`src/rtl/register32_pkg.sv`:
```
// Shared datapath constants for word-wide storage elements.
package register32_pkg;

    localparam int DATA_WIDTH = 32;

    typedef logic [DATA_WIDTH-1:0] word_t;

endpackage : register32_pkg

```
`src/rtl/register32.sv`:
```
// Word-wide storage register with synchronous clear and load enable.
// Clear wins over load, and the register holds its value when neither is asserted.
module register32
    import register32_pkg::*;
#(
    parameter int WIDTH = DATA_WIDTH
) (
    output logic [WIDTH-1:0] Q,
    input  logic [WIDTH-1:0] D,
    input  logic             LE,
    input  logic             Clr,
    input  logic             Clk
);

    logic [WIDTH-1:0] r_q;

    always_ff @(posedge Clk) begin
        if (Clr) begin
            r_q <= '0;
        end else if (LE) begin
            r_q <= D;
        end
    end

    // Q comes straight from the flops, so there is no path from D to Q.
    assign Q = r_q;

endmodule : register32

```
`config.mk`:
```
export PLATFORM = asap7
export DESIGN_NAME = register32
export DESIGN_NICKNAME = d
export VERILOG_FILES = /design/src/rtl/register32_pkg.sv /design/src/rtl/register32.sv
export SDC_FILE = /design/constraint.sdc
export NUM_CORES = 1
export LEC_CHECK = 0
export ABC_CLOCK_PERIOD_IN_PS = 235
export BUFFER_PORTS_ARGS = -buffer_cell BUFx2_ASAP7_75t_R
export CELL_PAD_IN_SITES_DETAIL_PLACEMENT = 1
export CELL_PAD_IN_SITES_GLOBAL_PLACEMENT = 2
export CORE_UTILIZATION = 33
export CORNER = BC
export CTS_BUF_LIST = BUFx8_ASAP7_75t_R
export CTS_CLUSTER_DIAMETER = 15
export CTS_CLUSTER_SIZE = 24
export DETAILED_ROUTE_END_ITERATION = 10
export PLACE_DENSITY = 0.85
export SKIP_LAST_GASP = 1
export SLEW_MARGIN = 20
export SYNTH_ARGS = -nofsm -noshare
export SYNTH_HDL_FRONTEND = slang
export SYNTH_SLANG_ARGS = --single-unit
```
`constraint.sdc`:
```
# times in ps, capacitances in fF
create_clock -name Clk -period 235 [get_ports Clk]
set_input_delay 23.5 -clock Clk [delete_from_list [all_inputs] [get_ports Clk]]
set_output_delay 23.5 -clock Clk [all_outputs]
set_load 0.5 [all_outputs]
```
`asap7_excerpts/config.mk`:
```
# Some lines of asap7/config.mk
# The design's config.mk overrides what is set with ?=.
export DONT_USE_CELLS          = *x1p*_ASAP7* *xp*_ASAP7*
export DONT_USE_CELLS          += SDF* ICG*
export MIN_ROUTING_LAYER       ?= M2
export MIN_CLK_ROUTING_LAYER   ?= M4
export MAX_ROUTING_LAYER       ?= M7
```
`asap7_excerpts/tech.lef`:
```
# Some lines of asap7/lef/asap7_tech_1x_201209.lef
LAYER M1
  TYPE ROUTING ;
  DIRECTION VERTICAL ;
  PITCH 0.036 ;
  WIDTH 0.018 ;
END M1
LAYER M2
  TYPE ROUTING ;
  DIRECTION HORIZONTAL ;
  WIDTH 0.018 ;
  PITCH 0.045 0.036 ;
END M2
LAYER M3
  TYPE ROUTING ;
  DIRECTION VERTICAL ;
  PITCH 0.036 ;
  WIDTH 0.018 ;
END M3
LAYER M4
  TYPE ROUTING ;
  DIRECTION HORIZONTAL ;
  PITCH 0.048 ;
  WIDTH 0.024 ;
END M4
LAYER M5
  TYPE ROUTING ;
  DIRECTION VERTICAL ;
  PITCH 0.048 ;
  WIDTH 0.024 ;
END M5
LAYER M6
  TYPE ROUTING ;
  DIRECTION HORIZONTAL ;
  PITCH 0.064 ;
  WIDTH 0.032 ;
END M6
LAYER M7
  TYPE ROUTING ;
  DIRECTION VERTICAL ;
  PITCH 0.064 ;
  WIDTH 0.032 ;
  TYPE ROUTING ;
  DIRECTION VERTICAL ;
END M7
# Some lines of asap7/lef/asap7sc7p5t_28_R_1x_220121a.lef
SITE asap7sc7p5t
  CLASS CORE ;
  SIZE 0.054 BY 0.270 ;
END asap7sc7p5t
```
`asap7_excerpts/setRC.tcl`:
```
# Some lines of asap7/setRC.tcl
# Resistance in kohm and capacitance in fF, per um of wire. Final timing uses extracted values instead.
set_layer_rc -layer M2 -resistance 4.62311E-02 -capacitance 1.84542E-01
set_layer_rc -layer M3 -resistance 3.63251E-02 -capacitance 1.53955E-01
set_layer_rc -layer M4 -resistance 2.03083E-02 -capacitance 1.89434E-01
set_layer_rc -layer M5 -resistance 1.93005E-02 -capacitance 1.71593E-01
set_layer_rc -layer M6 -resistance 1.18619E-02 -capacitance 1.76146E-01
set_layer_rc -layer M7 -resistance 1.25311E-02 -capacitance 1.47030E-01
set_wire_rc -signal -resistance 3.23151E-02 -capacitance 1.73323E-01
set_wire_rc -clock -resistance 5.13971E-02 -capacitance 1.44549E-01
```
`asap7_excerpts/cells.lib`:
```
/* Parts of the Liberty data used for synthesis and timing (excerpt, values as in the source). It
   holds, for a selection of cell families, the type with the most total area after synthesis of the
   first run. Some cells of the worst setup path after layout of the first run are included. Some of
   that path's arcs have their delay table, with only the index points near the path's slews and
   loads. Units and nominal conditions, the same in each file, are given once. Everything else is
   left out. */
/* asap7/lib/NLDM/asap7sc7p5t_AO_RVT_FF_nldm_211120.lib.gz */
library (asap7sc7p5t_AO_RVT_FF_nldm_211120) {
  delay_model : table_lookup;
  capacitive_load_unit (1,ff);
  leakage_power_unit : "1pW";
  time_unit : "1ps";
  voltage_unit : "1V";
  input_threshold_pct_fall : 50;
  input_threshold_pct_rise : 50;
  nom_temperature : 0;
  nom_voltage : 0.77;
  output_threshold_pct_fall : 50;
  output_threshold_pct_rise : 50;
  slew_lower_threshold_pct_fall : 10;
  slew_lower_threshold_pct_rise : 10;
  slew_upper_threshold_pct_fall : 90;
  slew_upper_threshold_pct_rise : 90;
  operating_conditions (PVT_0P77V_0C) {
    process : 1;
    temperature : 0;
    voltage : 0.77;
  }
  lu_table_template (delay_template_7x7_x1) {
    variable_1 : input_net_transition;
    variable_2 : total_output_net_capacitance;
  }
  cell (AOI21x1_ASAP7_75t_R) {
    area : 0.11664;
    leakage_power () {
      value : 80.7926;
    }
    pin (Y) {
      direction : output;
      function : "(!A1 * !B) + (!A2 * !B)";
      timing () {
        related_pin : "A2";
        timing_sense : negative_unate;
        timing_type : combinational;
        cell_rise (delay_template_7x7_x1) {
          index_1 ("5, 10");
          index_2 ("0.36, 0.72, 1.44");
          values ( \
            "6.61904, 7.57595, 9.43794", \
            "7.76555, 8.77546, 10.6628" \
          );
        }
      }
    }
    pin (A1) {
      direction : input;
      capacitance : 1.23979;
      rise_capacitance : 1.22328;
      fall_capacitance : 1.23979;
    }
    pin (A2) {
      direction : input;
      capacitance : 1.08977;
      rise_capacitance : 1.08884;
      fall_capacitance : 1.08977;
    }
    pin (B) {
      direction : input;
      capacitance : 1.24162;
      rise_capacitance : 1.24162;
      fall_capacitance : 1.23913;
    }
  }
}
/* asap7/lib/NLDM/asap7sc7p5t_INVBUF_RVT_FF_nldm_220122.lib.gz */
library (asap7sc7p5t_INVBUF_RVT_FF_nldm_211120) {
  lu_table_template (delay_template_7x7_x1) {
    variable_1 : input_net_transition;
    variable_2 : total_output_net_capacitance;
  }
  cell (BUFx2_ASAP7_75t_R) {
    area : 0.0729;
    pin (Y) {
      direction : output;
      function : "A";
      timing () {
        related_pin : "A";
        timing_sense : positive_unate;
        timing_type : combinational;
        cell_fall (delay_template_7x7_x1) {
          index_1 ("5, 10");
          index_2 ("11.52, 23.04");
          values ( \
            "26.363, 39.8217", \
            "27.9712, 41.4448" \
          );
        }
      }
    }
    pin (A) {
      direction : input;
      capacitance : 0.577042;
      rise_capacitance : 0.577042;
      fall_capacitance : 0.576706;
    }
  }
  cell (BUFx6f_ASAP7_75t_R) {
    area : 0.1458;
    pin (Y) {
      direction : output;
      function : "A";
      timing () {
        related_pin : "A";
        timing_sense : positive_unate;
        timing_type : combinational;
        cell_fall (delay_template_7x7_x1) {
          index_1 ("40, 80, 160");
          index_2 ("23.04, 46.08");
          values ( \
            "30.38, 39.6808", \
            "37.1106, 46.4456", \
            "46.4533, 55.8543" \
          );
        }
      }
    }
    pin (A) {
      direction : input;
      capacitance : 1.33316;
      rise_capacitance : 1.33316;
      fall_capacitance : 1.32962;
    }
  }
}
/* asap7/lib/NLDM/asap7sc7p5t_SIMPLE_RVT_FF_nldm_211120.lib.gz */
library (asap7sc7p5t_SIMPLE_RVT_FF_nldm_250407) {
  lu_table_template (delay_template_7x7) {
    variable_1 : input_net_transition;
    variable_2 : total_output_net_capacitance;
  }
  cell (NAND2x1_ASAP7_75t_R) {
    area : 0.08748;
    cell_leakage_power : 73.0228;
    leakage_power () {
      value : 73.0228;
    }
    pin (Y) {
      direction : output;
      function : "(!A) + (!B)";
    }
    pin (A) {
      direction : input;
      capacitance : 1.07898;
      rise_capacitance : 1.07898;
      fall_capacitance : 1.04531;
    }
    pin (B) {
      direction : input;
      capacitance : 1.08055;
      rise_capacitance : 1.07894;
      fall_capacitance : 1.08055;
    }
  }
  cell (OR2x4_ASAP7_75t_R) {
    area : 0.11664;
    pin (Y) {
      direction : output;
      function : "(A) + (B)";
      timing () {
        related_pin : "A";
        timing_sense : positive_unate;
        timing_type : combinational;
        cell_fall (delay_template_7x7) {
          index_1 ("20, 40, 80");
          index_2 ("2.88, 5.76, 11.52");
          values ( \
            "26.8251, 29.6953, 34.3681", \
            "31.1244, 34.0159, 38.7146", \
            "37.5409, 40.5531, 45.3923" \
          );
        }
      }
    }
    pin (A) {
      direction : input;
      capacitance : 0.573016;
      rise_capacitance : 0.560784;
      fall_capacitance : 0.573016;
    }
    pin (B) {
      direction : input;
      capacitance : 0.571923;
      rise_capacitance : 0.571923;
      fall_capacitance : 0.571348;
    }
  }
}
/* asap7/lib/NLDM/asap7sc7p5t_SEQ_RVT_FF_nldm_220123.lib */
library (asap7sc7p5t_SEQ_RVT_FF_nldm_220123) {
  cell (DFFHQNx1_ASAP7_75t_R) {
    area : 0.2916;
    leakage_power () {
      value : 150.698;
    }
    pin (QN) {
      direction : output;
      function : "IQN";
    }
    pin (CLK) {
      direction : input;
      capacitance : 0.52201;
      rise_capacitance : 0.517449;
      fall_capacitance : 0.52201;
    }
    pin (D) {
      direction : input;
      capacitance : 0.62135;
      rise_capacitance : 0.62135;
      fall_capacitance : 0.619256;
    }
    ff (IQN,IQNN) {
      clocked_on : "CLK";
      next_state : "!D";
    }
  }
}
```
Cells and area after synthesis of the first run, for the excerpt's cell types --
Instances and area:
- DFFHQNx1 | number 32, total area 9.331 um2
- AOI21x1 | number 32, total area 3.732 um2
- NAND2x1 | number 32, total area 2.799 um2
- OR2x4 | number 4, total area 0.467 um2
- BUFx6f | number 3, total area 0.437 um2
- types not in the excerpt (4) | number 68, total area 5.249 um2
- total | number 171, total area 22.016 um2

Slew, load and delay along the final worst setup path of the first run --
With extracted wires. A load is pins plus wire; the timer also models wire resistance, so a delay can differ from the table's value at that load.
Launch: kind in2reg, input arrival 23.5 ps
Arc by arc:
- BUFx2 | arc A->Y, edge in and out fall->fall, wire delay to the input 0.0 ps, input transition 0.1 ps, fanout 22, output load 20.94 fF, arc delay 32.6 ps
- BUFx6f | arc A->Y, edge in and out fall->fall, wire delay to the input 7.3 ps, input transition 63.7 ps, fanout 30, output load 27.48 fF, arc delay 30.6 ps
- OR2x4 | arc A->Y, edge in and out fall->fall, wire delay to the input 12.3 ps, input transition 48.4 ps, fanout 1, output load 1.13 fF, arc delay 30.7 ps
- AOI21x1 | arc A2->Y, edge in and out fall->rise, wire delay to the input 0.1 ps, input transition 9.2 ps, fanout 1, output load 0.71 fF, arc delay 8.6 ps
At the end point: arrival time 145.7 ps, data required time 256.8 ps, path slack 111.1 ps

==> flow_metrics.env, run 1 <==
export IMPL_synth_seq_area_share_pct=42.4
export IMPL_switching_power_uw=114
export IMPL_hold_ws_ps=1.62
export IMPL_port_buffers=66
export IMPL_cts_tree="done"
export IMPL_htreeDepth=2
export IMPL_dieArea_um2=103
export IMPL_clockBufferDepth=2
export IMPL_p_leak_nw=17.2
export IMPL_required_ps=257
export IMPL_place_area_um2=26.9
export IMPL_post_route_period_util_pct=52.7
export IMPL_drv_cap=0
export IMPL_worstSkewPairLatency_ps=35
export IMPL_power_density_mw_per_mm2=17400
export IMPL_power_internal_uw=374
export IMPL_vias_per_cell=4.95
export IMPL_hold_depth=3
export IMPL_holdBufCountCts=0
export IMPL_dp_cells=286
export IMPL_ys_warn_count=1
export IMPL_ant_nets=0
export IMPL_largest_reg_flops=32
export IMPL_swShare_pct=23.3
export IMPL_final_setup_tns_ps=0
export IMPL_routed_wirelength_um=400
export IMPL_seq_power_share_pct=46.0
export IMPL_synth_cell_types=9
export IMPL_first_global_vias=1593
export IMPL_final_nets=270
export IMPL_path_clk_slew_ps=11
export IMPL_die_y_um=10.2
export IMPL_timing_slew_headroom_pct=51.2
export IMPL_dp_final_hpwl_um=307
export IMPL_cts_setup_buffers=0
export IMPL_drive_gt1_share_pct=44.9
export IMPL_reg2reg_slack_ps=152
export IMPL_drv_slew=0
export IMPL_grt_use_total_pct=5.23
export IMPL_hold_end="Q[27]"
export IMPL_cp_end_kind="register"
export IMPL_routedWlPerCell_um=1.36
export IMPL_grt_pass1_wl_um=676
export IMPL_drt_iter0_drc=13
export IMPL_gr_total_overflow=0
export IMPL_num_rows=29
export IMPL_r2r_start="Q[1]"
export IMPL_synth_cells=171
export IMPL_fin_crit_ps=124
export IMPL_finalClockSkew_ps=0
export IMPL_finalHoldViolCount=0
export IMPL_fin_area_um2=28.1
export IMPL_antenna_cells=0
export IMPL_ios=67
export IMPL_start_kind="input pin"
export IMPL_status="complete, no violations"
export IMPL_fin_cells=294
export IMPL_ys_ff_latch=32
export IMPL_syn_nets=206
export IMPL_slowest_stage="BUFx2"
export IMPL_setup_viol_count_final=0
export IMPL_clock_sinks=32
export IMPL_cts_root_buf="BUFx8"
export IMPL_vias=1456
export IMPL_numCtsBuffers=5
export IMPL_grt_max_degree=33
export IMPL_final_util_pct=44.2
export IMPL_syn_area_um2=22.0
export IMPL_cts_resized_gates=0
export IMPL_gp_congestion=0.489
export IMPL_rr_endpoint="Q[1]"
export IMPL_path_cells="BUFx2, BUFx6f, OR2x4, AOI21x1"
export IMPL_die_w_um=10.2
export IMPL_comb_power_share_pct=15.1
export IMPL_cp_arrival_ps=146
export IMPL_power_clock_fraction_pct=38.9
export IMPL_first_pass_iters=2
export IMPL_crit_type="input pin to register"
export IMPL_hold_path_startpoint="D[27]"
export IMPL_core_area_um2=63.4
export IMPL_fmax_mhz=8070
export IMPL_avgSynthCellArea_um2=0.129
export IMPL_path_max_fanout=30
export IMPL_hold_class="input pin to register"
export IMPL_critPathMaxStageDelay_ps=33
export IMPL_r2r_cells=2
export IMPL_worstMarginPinSlew_ps=156
export IMPL_syn_to_final_growth_pct=27.4
export IMPL_start_util_pct=34.7
export IMPL_route_detailed_drc=0
export IMPL_rsz0062_at_grt="false"
export IMPL_ir_drop_uv=3520
## area by class of cell
| cell class | instances | area, um2 |
|---|---|---|
| fill | 433 | 35.4 |
| clock buffer | 6 | 1.05 |
| inverter | 32 | 1.40 |
| clock inverter | 2 | 0.0875 |
| multi-input combinational | 96 | 9.45 |
| sequential | 32 | 9.33 |
| tap | 58 | 1.69 |
| timing repair buffer | 68 | 5.04 |
## power groups by stage
| stage | Combinational, mW | Sequential (mW) | Clock [mW] |
|---|---|---|---|
| finish | 0.0738 | 0.224 | 0.189 |
| global placement | 0.0744 | 0.230 | 0 |
| detailed placement | 0.0750 | 0.230 | 0 |
| CTS | 0.0752 | 0.224 | 0.191 |
| floorplan | 0.0530 | 0.229 | 0 |
| global route | 0.0786 | 0.225 | 0.198 |
## how the worst max path moves through the flow
stage	startpoint	endpoint	slack (ps)	depth (start not counted)
2_1_floorplan	LE	Q[22]	145	4
3_3_place_gp	LE	Q[1]	90	4
3_5_place_dp	LE	Q[1]	89	4
4_1_cts	Q[22]	Q[22]	115	2
5_1_grt	Q[22]	Q[22]	113	2
6_report	LE	Q[1]	111	4
## synthesized netlist by cell type
master / n / share of area [%]
BUFx6f: 3 / 2.0
BUFx12f: 4 / 4.8
OR2x4: 4 / 2.1
BUFx3: 4 / 1.6
AOI21x1: 32 / 17
NAND2x1: 32 / 13
INVx1: 32 / 6.4
DFFHQNx1: 32 / 42
OR2x2: 28 / 11
## per-stage QoR
stage / setup WS [ps] / total power [mW]
after floorplan: 145 / 0.282
after global placement: 90.1 / 0.304
after detailed placement: 89.2 / 0.305
after CTS: 115 / 0.491
after global routing: 113 / 0.501
final: 111 / 0.487
## kinds of logic (layout without fill, tap and decap cells)
group,after synthesis,in the layout,share of synthesized area (%)
simple gates,64,64,26.0
buf+inv,43,108,14.7
flops,32,32,42.4
compound gates,32,32,17.0
## layer usage
metal | track usage (%) | wire length, um | vias up
M2 | 10.7 | 143 | 708
M6 | 0 | 0 | 0
M3 | 9.13 | 175 | 78
M5 | 3.40 | 36 | 0
M1 | - | - | 629
M7 | 0 | 0 | -
M4 | 2.78 | 44 | 41
## cell usage in the layout (no fill, tap or decap), drive strengths merged
cell    count
BUF        74
OR2        32
INV        34
DFFHQN     32
AOI21      32
NAND2      32
## worst max-delay path: cells and delay by family
family	cells	cell delay [ps]
compound gates	1	9
buf+inv	2	63
simple gates	1	31
Power figures use the tool's default switching activity.
==> run 2, diff against run 1 <==
Settings changed: ABC_CLOCK_PERIOD_IN_PS 235 to 110, CORE_UTILIZATION 33 to 28, PLACE_DENSITY 0.85 to 0.77.
Clock period 235 ps to 110 ps, I/O delays scaled along.
==> flow_metrics.env, run 2 (same netlist as run 1, synthesis figures left out) <==
export IMPL_status="complete, no violations"
export IMPL_cp_end_kind="primary output"
export IMPL_setup_viol_count_final=0
export IMPL_cts_tree="done"
export IMPL_core_area_um2=76.0
export IMPL_comb_power_share_pct=17.3
export IMPL_required_ps=99
export IMPL_seq_power_share_pct=44.8
export IMPL_routed_wirelength_um=413
export IMPL_start_kind="register"
export IMPL_ios=67
export IMPL_power_density_mw_per_mm2=34500
export IMPL_num_rows=32
export IMPL_drive_gt1_share_pct=52.0
export IMPL_rr_endpoint="Q[1]"
export IMPL_syn_to_final_growth_pct=40.7
export IMPL_finalClockSkew_ps=0
export IMPL_fmax_mhz=9420
export IMPL_clockBufferDepth=2
export IMPL_fin_area_um2=31.0
export IMPL_power_internal_uw=818
export IMPL_numCtsBuffers=5
export IMPL_hold_depth=4
export IMPL_hold_path_startpoint="D[0]"
export IMPL_reg2reg_slack_ps=28
export IMPL_die_w_um=10.9
export IMPL_dp_cells=295
export IMPL_mostFrequentLayoutCells="BUFx2, INVx1, DFFHQNx1, NAND2x1, AOI21x1"
export IMPL_vias=1576
export IMPL_die_y_um=10.9
export IMPL_routedWlPerCell_um=1.23
export IMPL_rsz0062_at_grt="true"
export IMPL_final_nets=305
export IMPL_m2Wirelength_um=174
export IMPL_start_util_pct=28.9
export IMPL_hold_end="Q[0]"
export IMPL_first_pass_iters=2
export IMPL_p_total_mw=1.07
export IMPL_route_detailed_drc=0
export IMPL_dieArea_um2=118
export IMPL_r2r_cells=2
export IMPL_final_common_cell="BUFx2"
export IMPL_gr_total_overflow=0
export IMPL_fin_cells=335
export IMPL_wl_m4_um=24
export IMPL_drv_slew=0
export IMPL_htreeDepth=2
export IMPL_power_clock_fraction_pct=37.9
export IMPL_finalHoldViolCount=0
export IMPL_drv_cap=0
export IMPL_ir_drop_uv=7420
export IMPL_worstMarginPinSlew_ps=54.2
export IMPL_post_route_period_util_pct=96.5
export IMPL_p_leak_nw=19.0
export IMPL_swShare_pct=23.4
export IMPL_first_global_vias=1762
export IMPL_grt_pass1_wl_um=711
export IMPL_worstSkewPairLatency_ps=36
export IMPL_fin_crit_ps=106
export IMPL_fillers=513
export IMPL_dp_final_hpwl_um=306
export IMPL_timing_slew_headroom_pct=83.1
export IMPL_largest_reg_flops=32
export IMPL_cp_arrival_ps=95
export IMPL_drt_iter0_drc=31
export IMPL_switching_power_uw=250
export IMPL_grt_use_total_pct=4.59
export IMPL_port_buffers=66
export IMPL_ant_nets=0
export IMPL_vias_per_cell=4.70
export IMPL_final_util_pct=40.7
export IMPL_place_area_um2=27.5
export IMPL_final_setup_tns_ps=0
export IMPL_path_clk_slew_ps=11
export IMPL_crit_type="register to primary output"
export IMPL_pre_cts_slack_ps=12.6
export IMPL_hold_class="input pin to register"
export IMPL_grt_max_degree=29
export IMPL_hold_ws_ps=0.544
export IMPL_r2r_start="Q[1]"
export IMPL_antenna_cells=0
export IMPL_finalWorstSetupSlack_ps=3.85
export IMPL_dr_wl_m3_um=174
export IMPL_clock_sinks=32
export IMPL_cts_root_buf="BUFx8"
export IMPL_path_max_fanout=2
export IMPL_gp_congestion=0.505
[run 2: how the worst max path moves through the flow]
stage | cells past startpoint | from | slack [ps] | endpoint
2_1_floorplan | 2 | Q[29] | 29 | Q[29]
3_3_place_gp | 4 | LE | 14 | Q[18]
3_5_place_dp | 4 | LE | 13 | Q[12]
4_1_cts | 2 | Q[31] | 3 | Q[31]
5_1_grt | 2 | Q[29] | -0.6 | Q[29]
6_report | 2 | Q[27] | 4 | Q[27]
[run 2: layer usage]
metal / part of all wire [%] / vias to the layer above / global-route usage [%]
M6: 0 / 0 / 0
M2: 42 / 761 / 9.45
M1: - / 699 / -
M4: 5.8 / 40 / 1.97
M5: 9.7 / 0 / 3.26
M3: 42 / 76 / 8.05
M7: 0 / - / 0
[run 2: area by class of cell]
class / instances / area (um2) / area share, %
multi-input combinational: 96 / 9.45 / 30.5
sequential: 32 / 9.33 / 30.1
timing repair buffer: 103 / 7.80 / 25.2
tap: 64 / 1.87 / 6.02
inverter: 32 / 1.40 / 4.52
clock buffer: 6 / 1.05 / 3.39
clock inverter: 2 / 0.0875 / 0.282
[run 2: power by group through the flow]
stage	sequential, mW	combinational (mW)	clock [mW]
2_1_floorplan	0.489	0.113	0
3_3_place_gp	0.491	0.161	0
3_5_place_dp	0.490	0.162	0
4_1_cts	0.479	0.187	0.414
5_1_grt	0.480	0.195	0.433
6_report	0.479	0.185	0.405
[run 2: worst max-delay path, cell delays in order (launching register included)]
cell      delay, ps
DFFHQNx1         40
INVx1             7
BUFx2            13
[run 2: timing repair]
action / CTS / global route
setup endpoints to repair: 0 / 3
resized for setup: 0 / 3
hold buffers: 32 / 0
hold endpoints to repair: 32 / 0
setup buffers: 0 / 0
==> run 3, diff against run 2 <==
Settings changed: CORE_ASPECT_RATIO from default to 1.5.
==> flow_metrics.env, run 3 (same netlist as run 1, synthesis figures left out) <==
export IMPL_status="complete, no violations"
export IMPL_clockBufferDepth=2
export IMPL_crit_cells=2
export IMPL_cts_setup_buffers=0
export IMPL_final_setup_tns_ps=0
export IMPL_fillers=546
export IMPL_drt_iter0_drc=19
export IMPL_htreeDepth=2
export IMPL_routed_wirelength_um=439
export IMPL_finalClockSkew_ps=0
export IMPL_r2r_cells=2
export IMPL_core_area_um2=75.6
export IMPL_ant_nets=0
export IMPL_routedWlPerCell_um=1.24
export IMPL_slowest_stage="DFFHQNx1"
export IMPL_final_common_cell="BUFx2"
export IMPL_first_global_vias=1817
export IMPL_grt_pass1_wl_um=750
export IMPL_port_buffers=66
export IMPL_antenna_cells=0
export IMPL_crit_buf_inv=2
export IMPL_clock_sinks=32
export IMPL_finalHoldViolCount=0
export IMPL_power_density_mw_per_mm2=35000
export IMPL_numCtsBuffers=5
export IMPL_timing_slew_headroom_pct=85.3
export IMPL_vias=1640
export IMPL_p_total_mw=1.13
export IMPL_vias_per_cell=4.62
export IMPL_rsz0062_at_grt="true"
export IMPL_mostFrequentLayoutCells="BUFx2, DFFHQNx1, INVx1, NAND2x1, AOI21x1"
export IMPL_critPathMaxStageDelay_ps=40
export IMPL_largest_reg_flops=32
export IMPL_crit_type="register to primary output"
export IMPL_grt_use_total_pct=4.93
export IMPL_p_leak_nw=19.7
export IMPL_path_cells="INVx1, BUFx3"
export IMPL_start_kind="register"
export IMPL_gr_total_overflow=0
export IMPL_final_util_pct=42.5
export IMPL_ios=67
export IMPL_worstSkewPairLatency_ps=36
export IMPL_cp_end_kind="primary output"
export IMPL_die_y_um=12.9
export IMPL_fin_crit_ps=107
export IMPL_required_ps=99
export IMPL_ir_drop_uv=10800
export IMPL_path_delay_family="flip-flops"
export IMPL_final_nets=311
export IMPL_dp_final_hpwl_um=337
export IMPL_cp_arrival_ps=96
export IMPL_syn_to_final_growth_pct=46.0
export IMPL_hold_class="input pin to register"
export IMPL_start_util_pct=29.1
export IMPL_die_w_um=9.24
export IMPL_route_detailed_drc=0
export IMPL_hold_depth=4
export IMPL_drv_slew=0
export IMPL_drive_gt1_share_pct=53.8
export IMPL_setup_viol_count_final=0
export IMPL_worstMarginPinSlew_ps=47.2
export IMPL_fmax_mhz=9380
export IMPL_path_clk_slew_ps=11
export IMPL_path_max_fanout=2
export IMPL_dieArea_um2=119
export IMPL_grt_max_degree=20
export IMPL_cts_root_buf="BUFx8"
export IMPL_gp_congestion=0.516
export IMPL_first_pass_iters=2
export IMPL_drv_cap=0
export IMPL_post_route_period_util_pct=97.0
export IMPL_cts_tree="done"
export IMPL_num_rows=39
[run 3: cell types whose count changed in the layout (fill, tap and decap cells not counted), sizes merged]
cell	delta
INV	-1
BUF	+7
[run 3: per-stage QoR]
| step | hold WS (ps) | setup WS [ps] | std cells | area, um2 |
|---|---|---|---|---|
| after floorplan | 13.9 | 28.7 | 171 | 22.0 |
| after global placement | 26.6 | 9.54 | 312 | 28.2 |
| after detailed placement | 26.9 | 8.25 | 312 | 28.2 |
| after CTS | 0.0184 | 1.98 | 354 | 32.0 |
| after global routing | 0.488 | -0.528 | 355 | 32.1 |
| final | 0.568 | 3.35 | 355 | 32.1 |
[run 3: cell type report]
| cell class | instances | area [um2] | share of cell area (%) |
|---|---|---|---|
| sequential | 32 | 9.33 | 29.0 |
| multi-input combinational | 96 | 9.45 | 29.4 |
| inverter | 32 | 1.40 | 4.36 |
| clock inverter | 1 | 0.0729 | 0.227 |
| tap | 78 | 2.27 | 7.08 |
| clock buffer | 7 | 1.22 | 3.81 |
| timing repair buffer | 109 | 8.38 | 26.1 |
[run 3: power breakdown]
group | switching, mW | total, mW | leakage (nW) | internal (mW)
combinational | 0.0843 | 0.193 | 13.4 | 0.108
sequential | 0.0131 | 0.479 | 5.18 | 0.466
clock | 0.163 | 0.454 | 1.11 | 0.291
total | 0.260 | 1.13 | 19.7 | 0.865
[run 3: timing repair]
item,CTS,global route
hold buffers,34,1
resized for setup,0,6
endpoints found under the setup margin,0,6
hold endpoints to repair,32,1
[run 3: layer usage]
layer  routed length [um]  global-route usage (%)  share of wire (%)
M7                      0                       0                  0
M6                      0                       0                  0
M5                     36                    2.82                8.2
M4                     33                    2.42                7.5
M3                    211                    10.1                 48
M2                    158                    8.87                 36
[run 3: worst paths after layout]
| kind | startpoint | endpoint | slack, ps |
|---|---|---|---|
| setup / recovery | Q[31] | Q[31] | 3 |
| hold / removal | D[24] | Q[24] | 0.6 |
| setup reg to reg | Q[31] | Q[31] | 28 |
| hold reg to reg | Q[21] | Q[21] | 47 |
[run 3: tightest hold or removal path, cell delays in order]
cell	delay [ps]
BUFx2	10
BUFx2	12
NAND2x1	7
AOI21x1	7
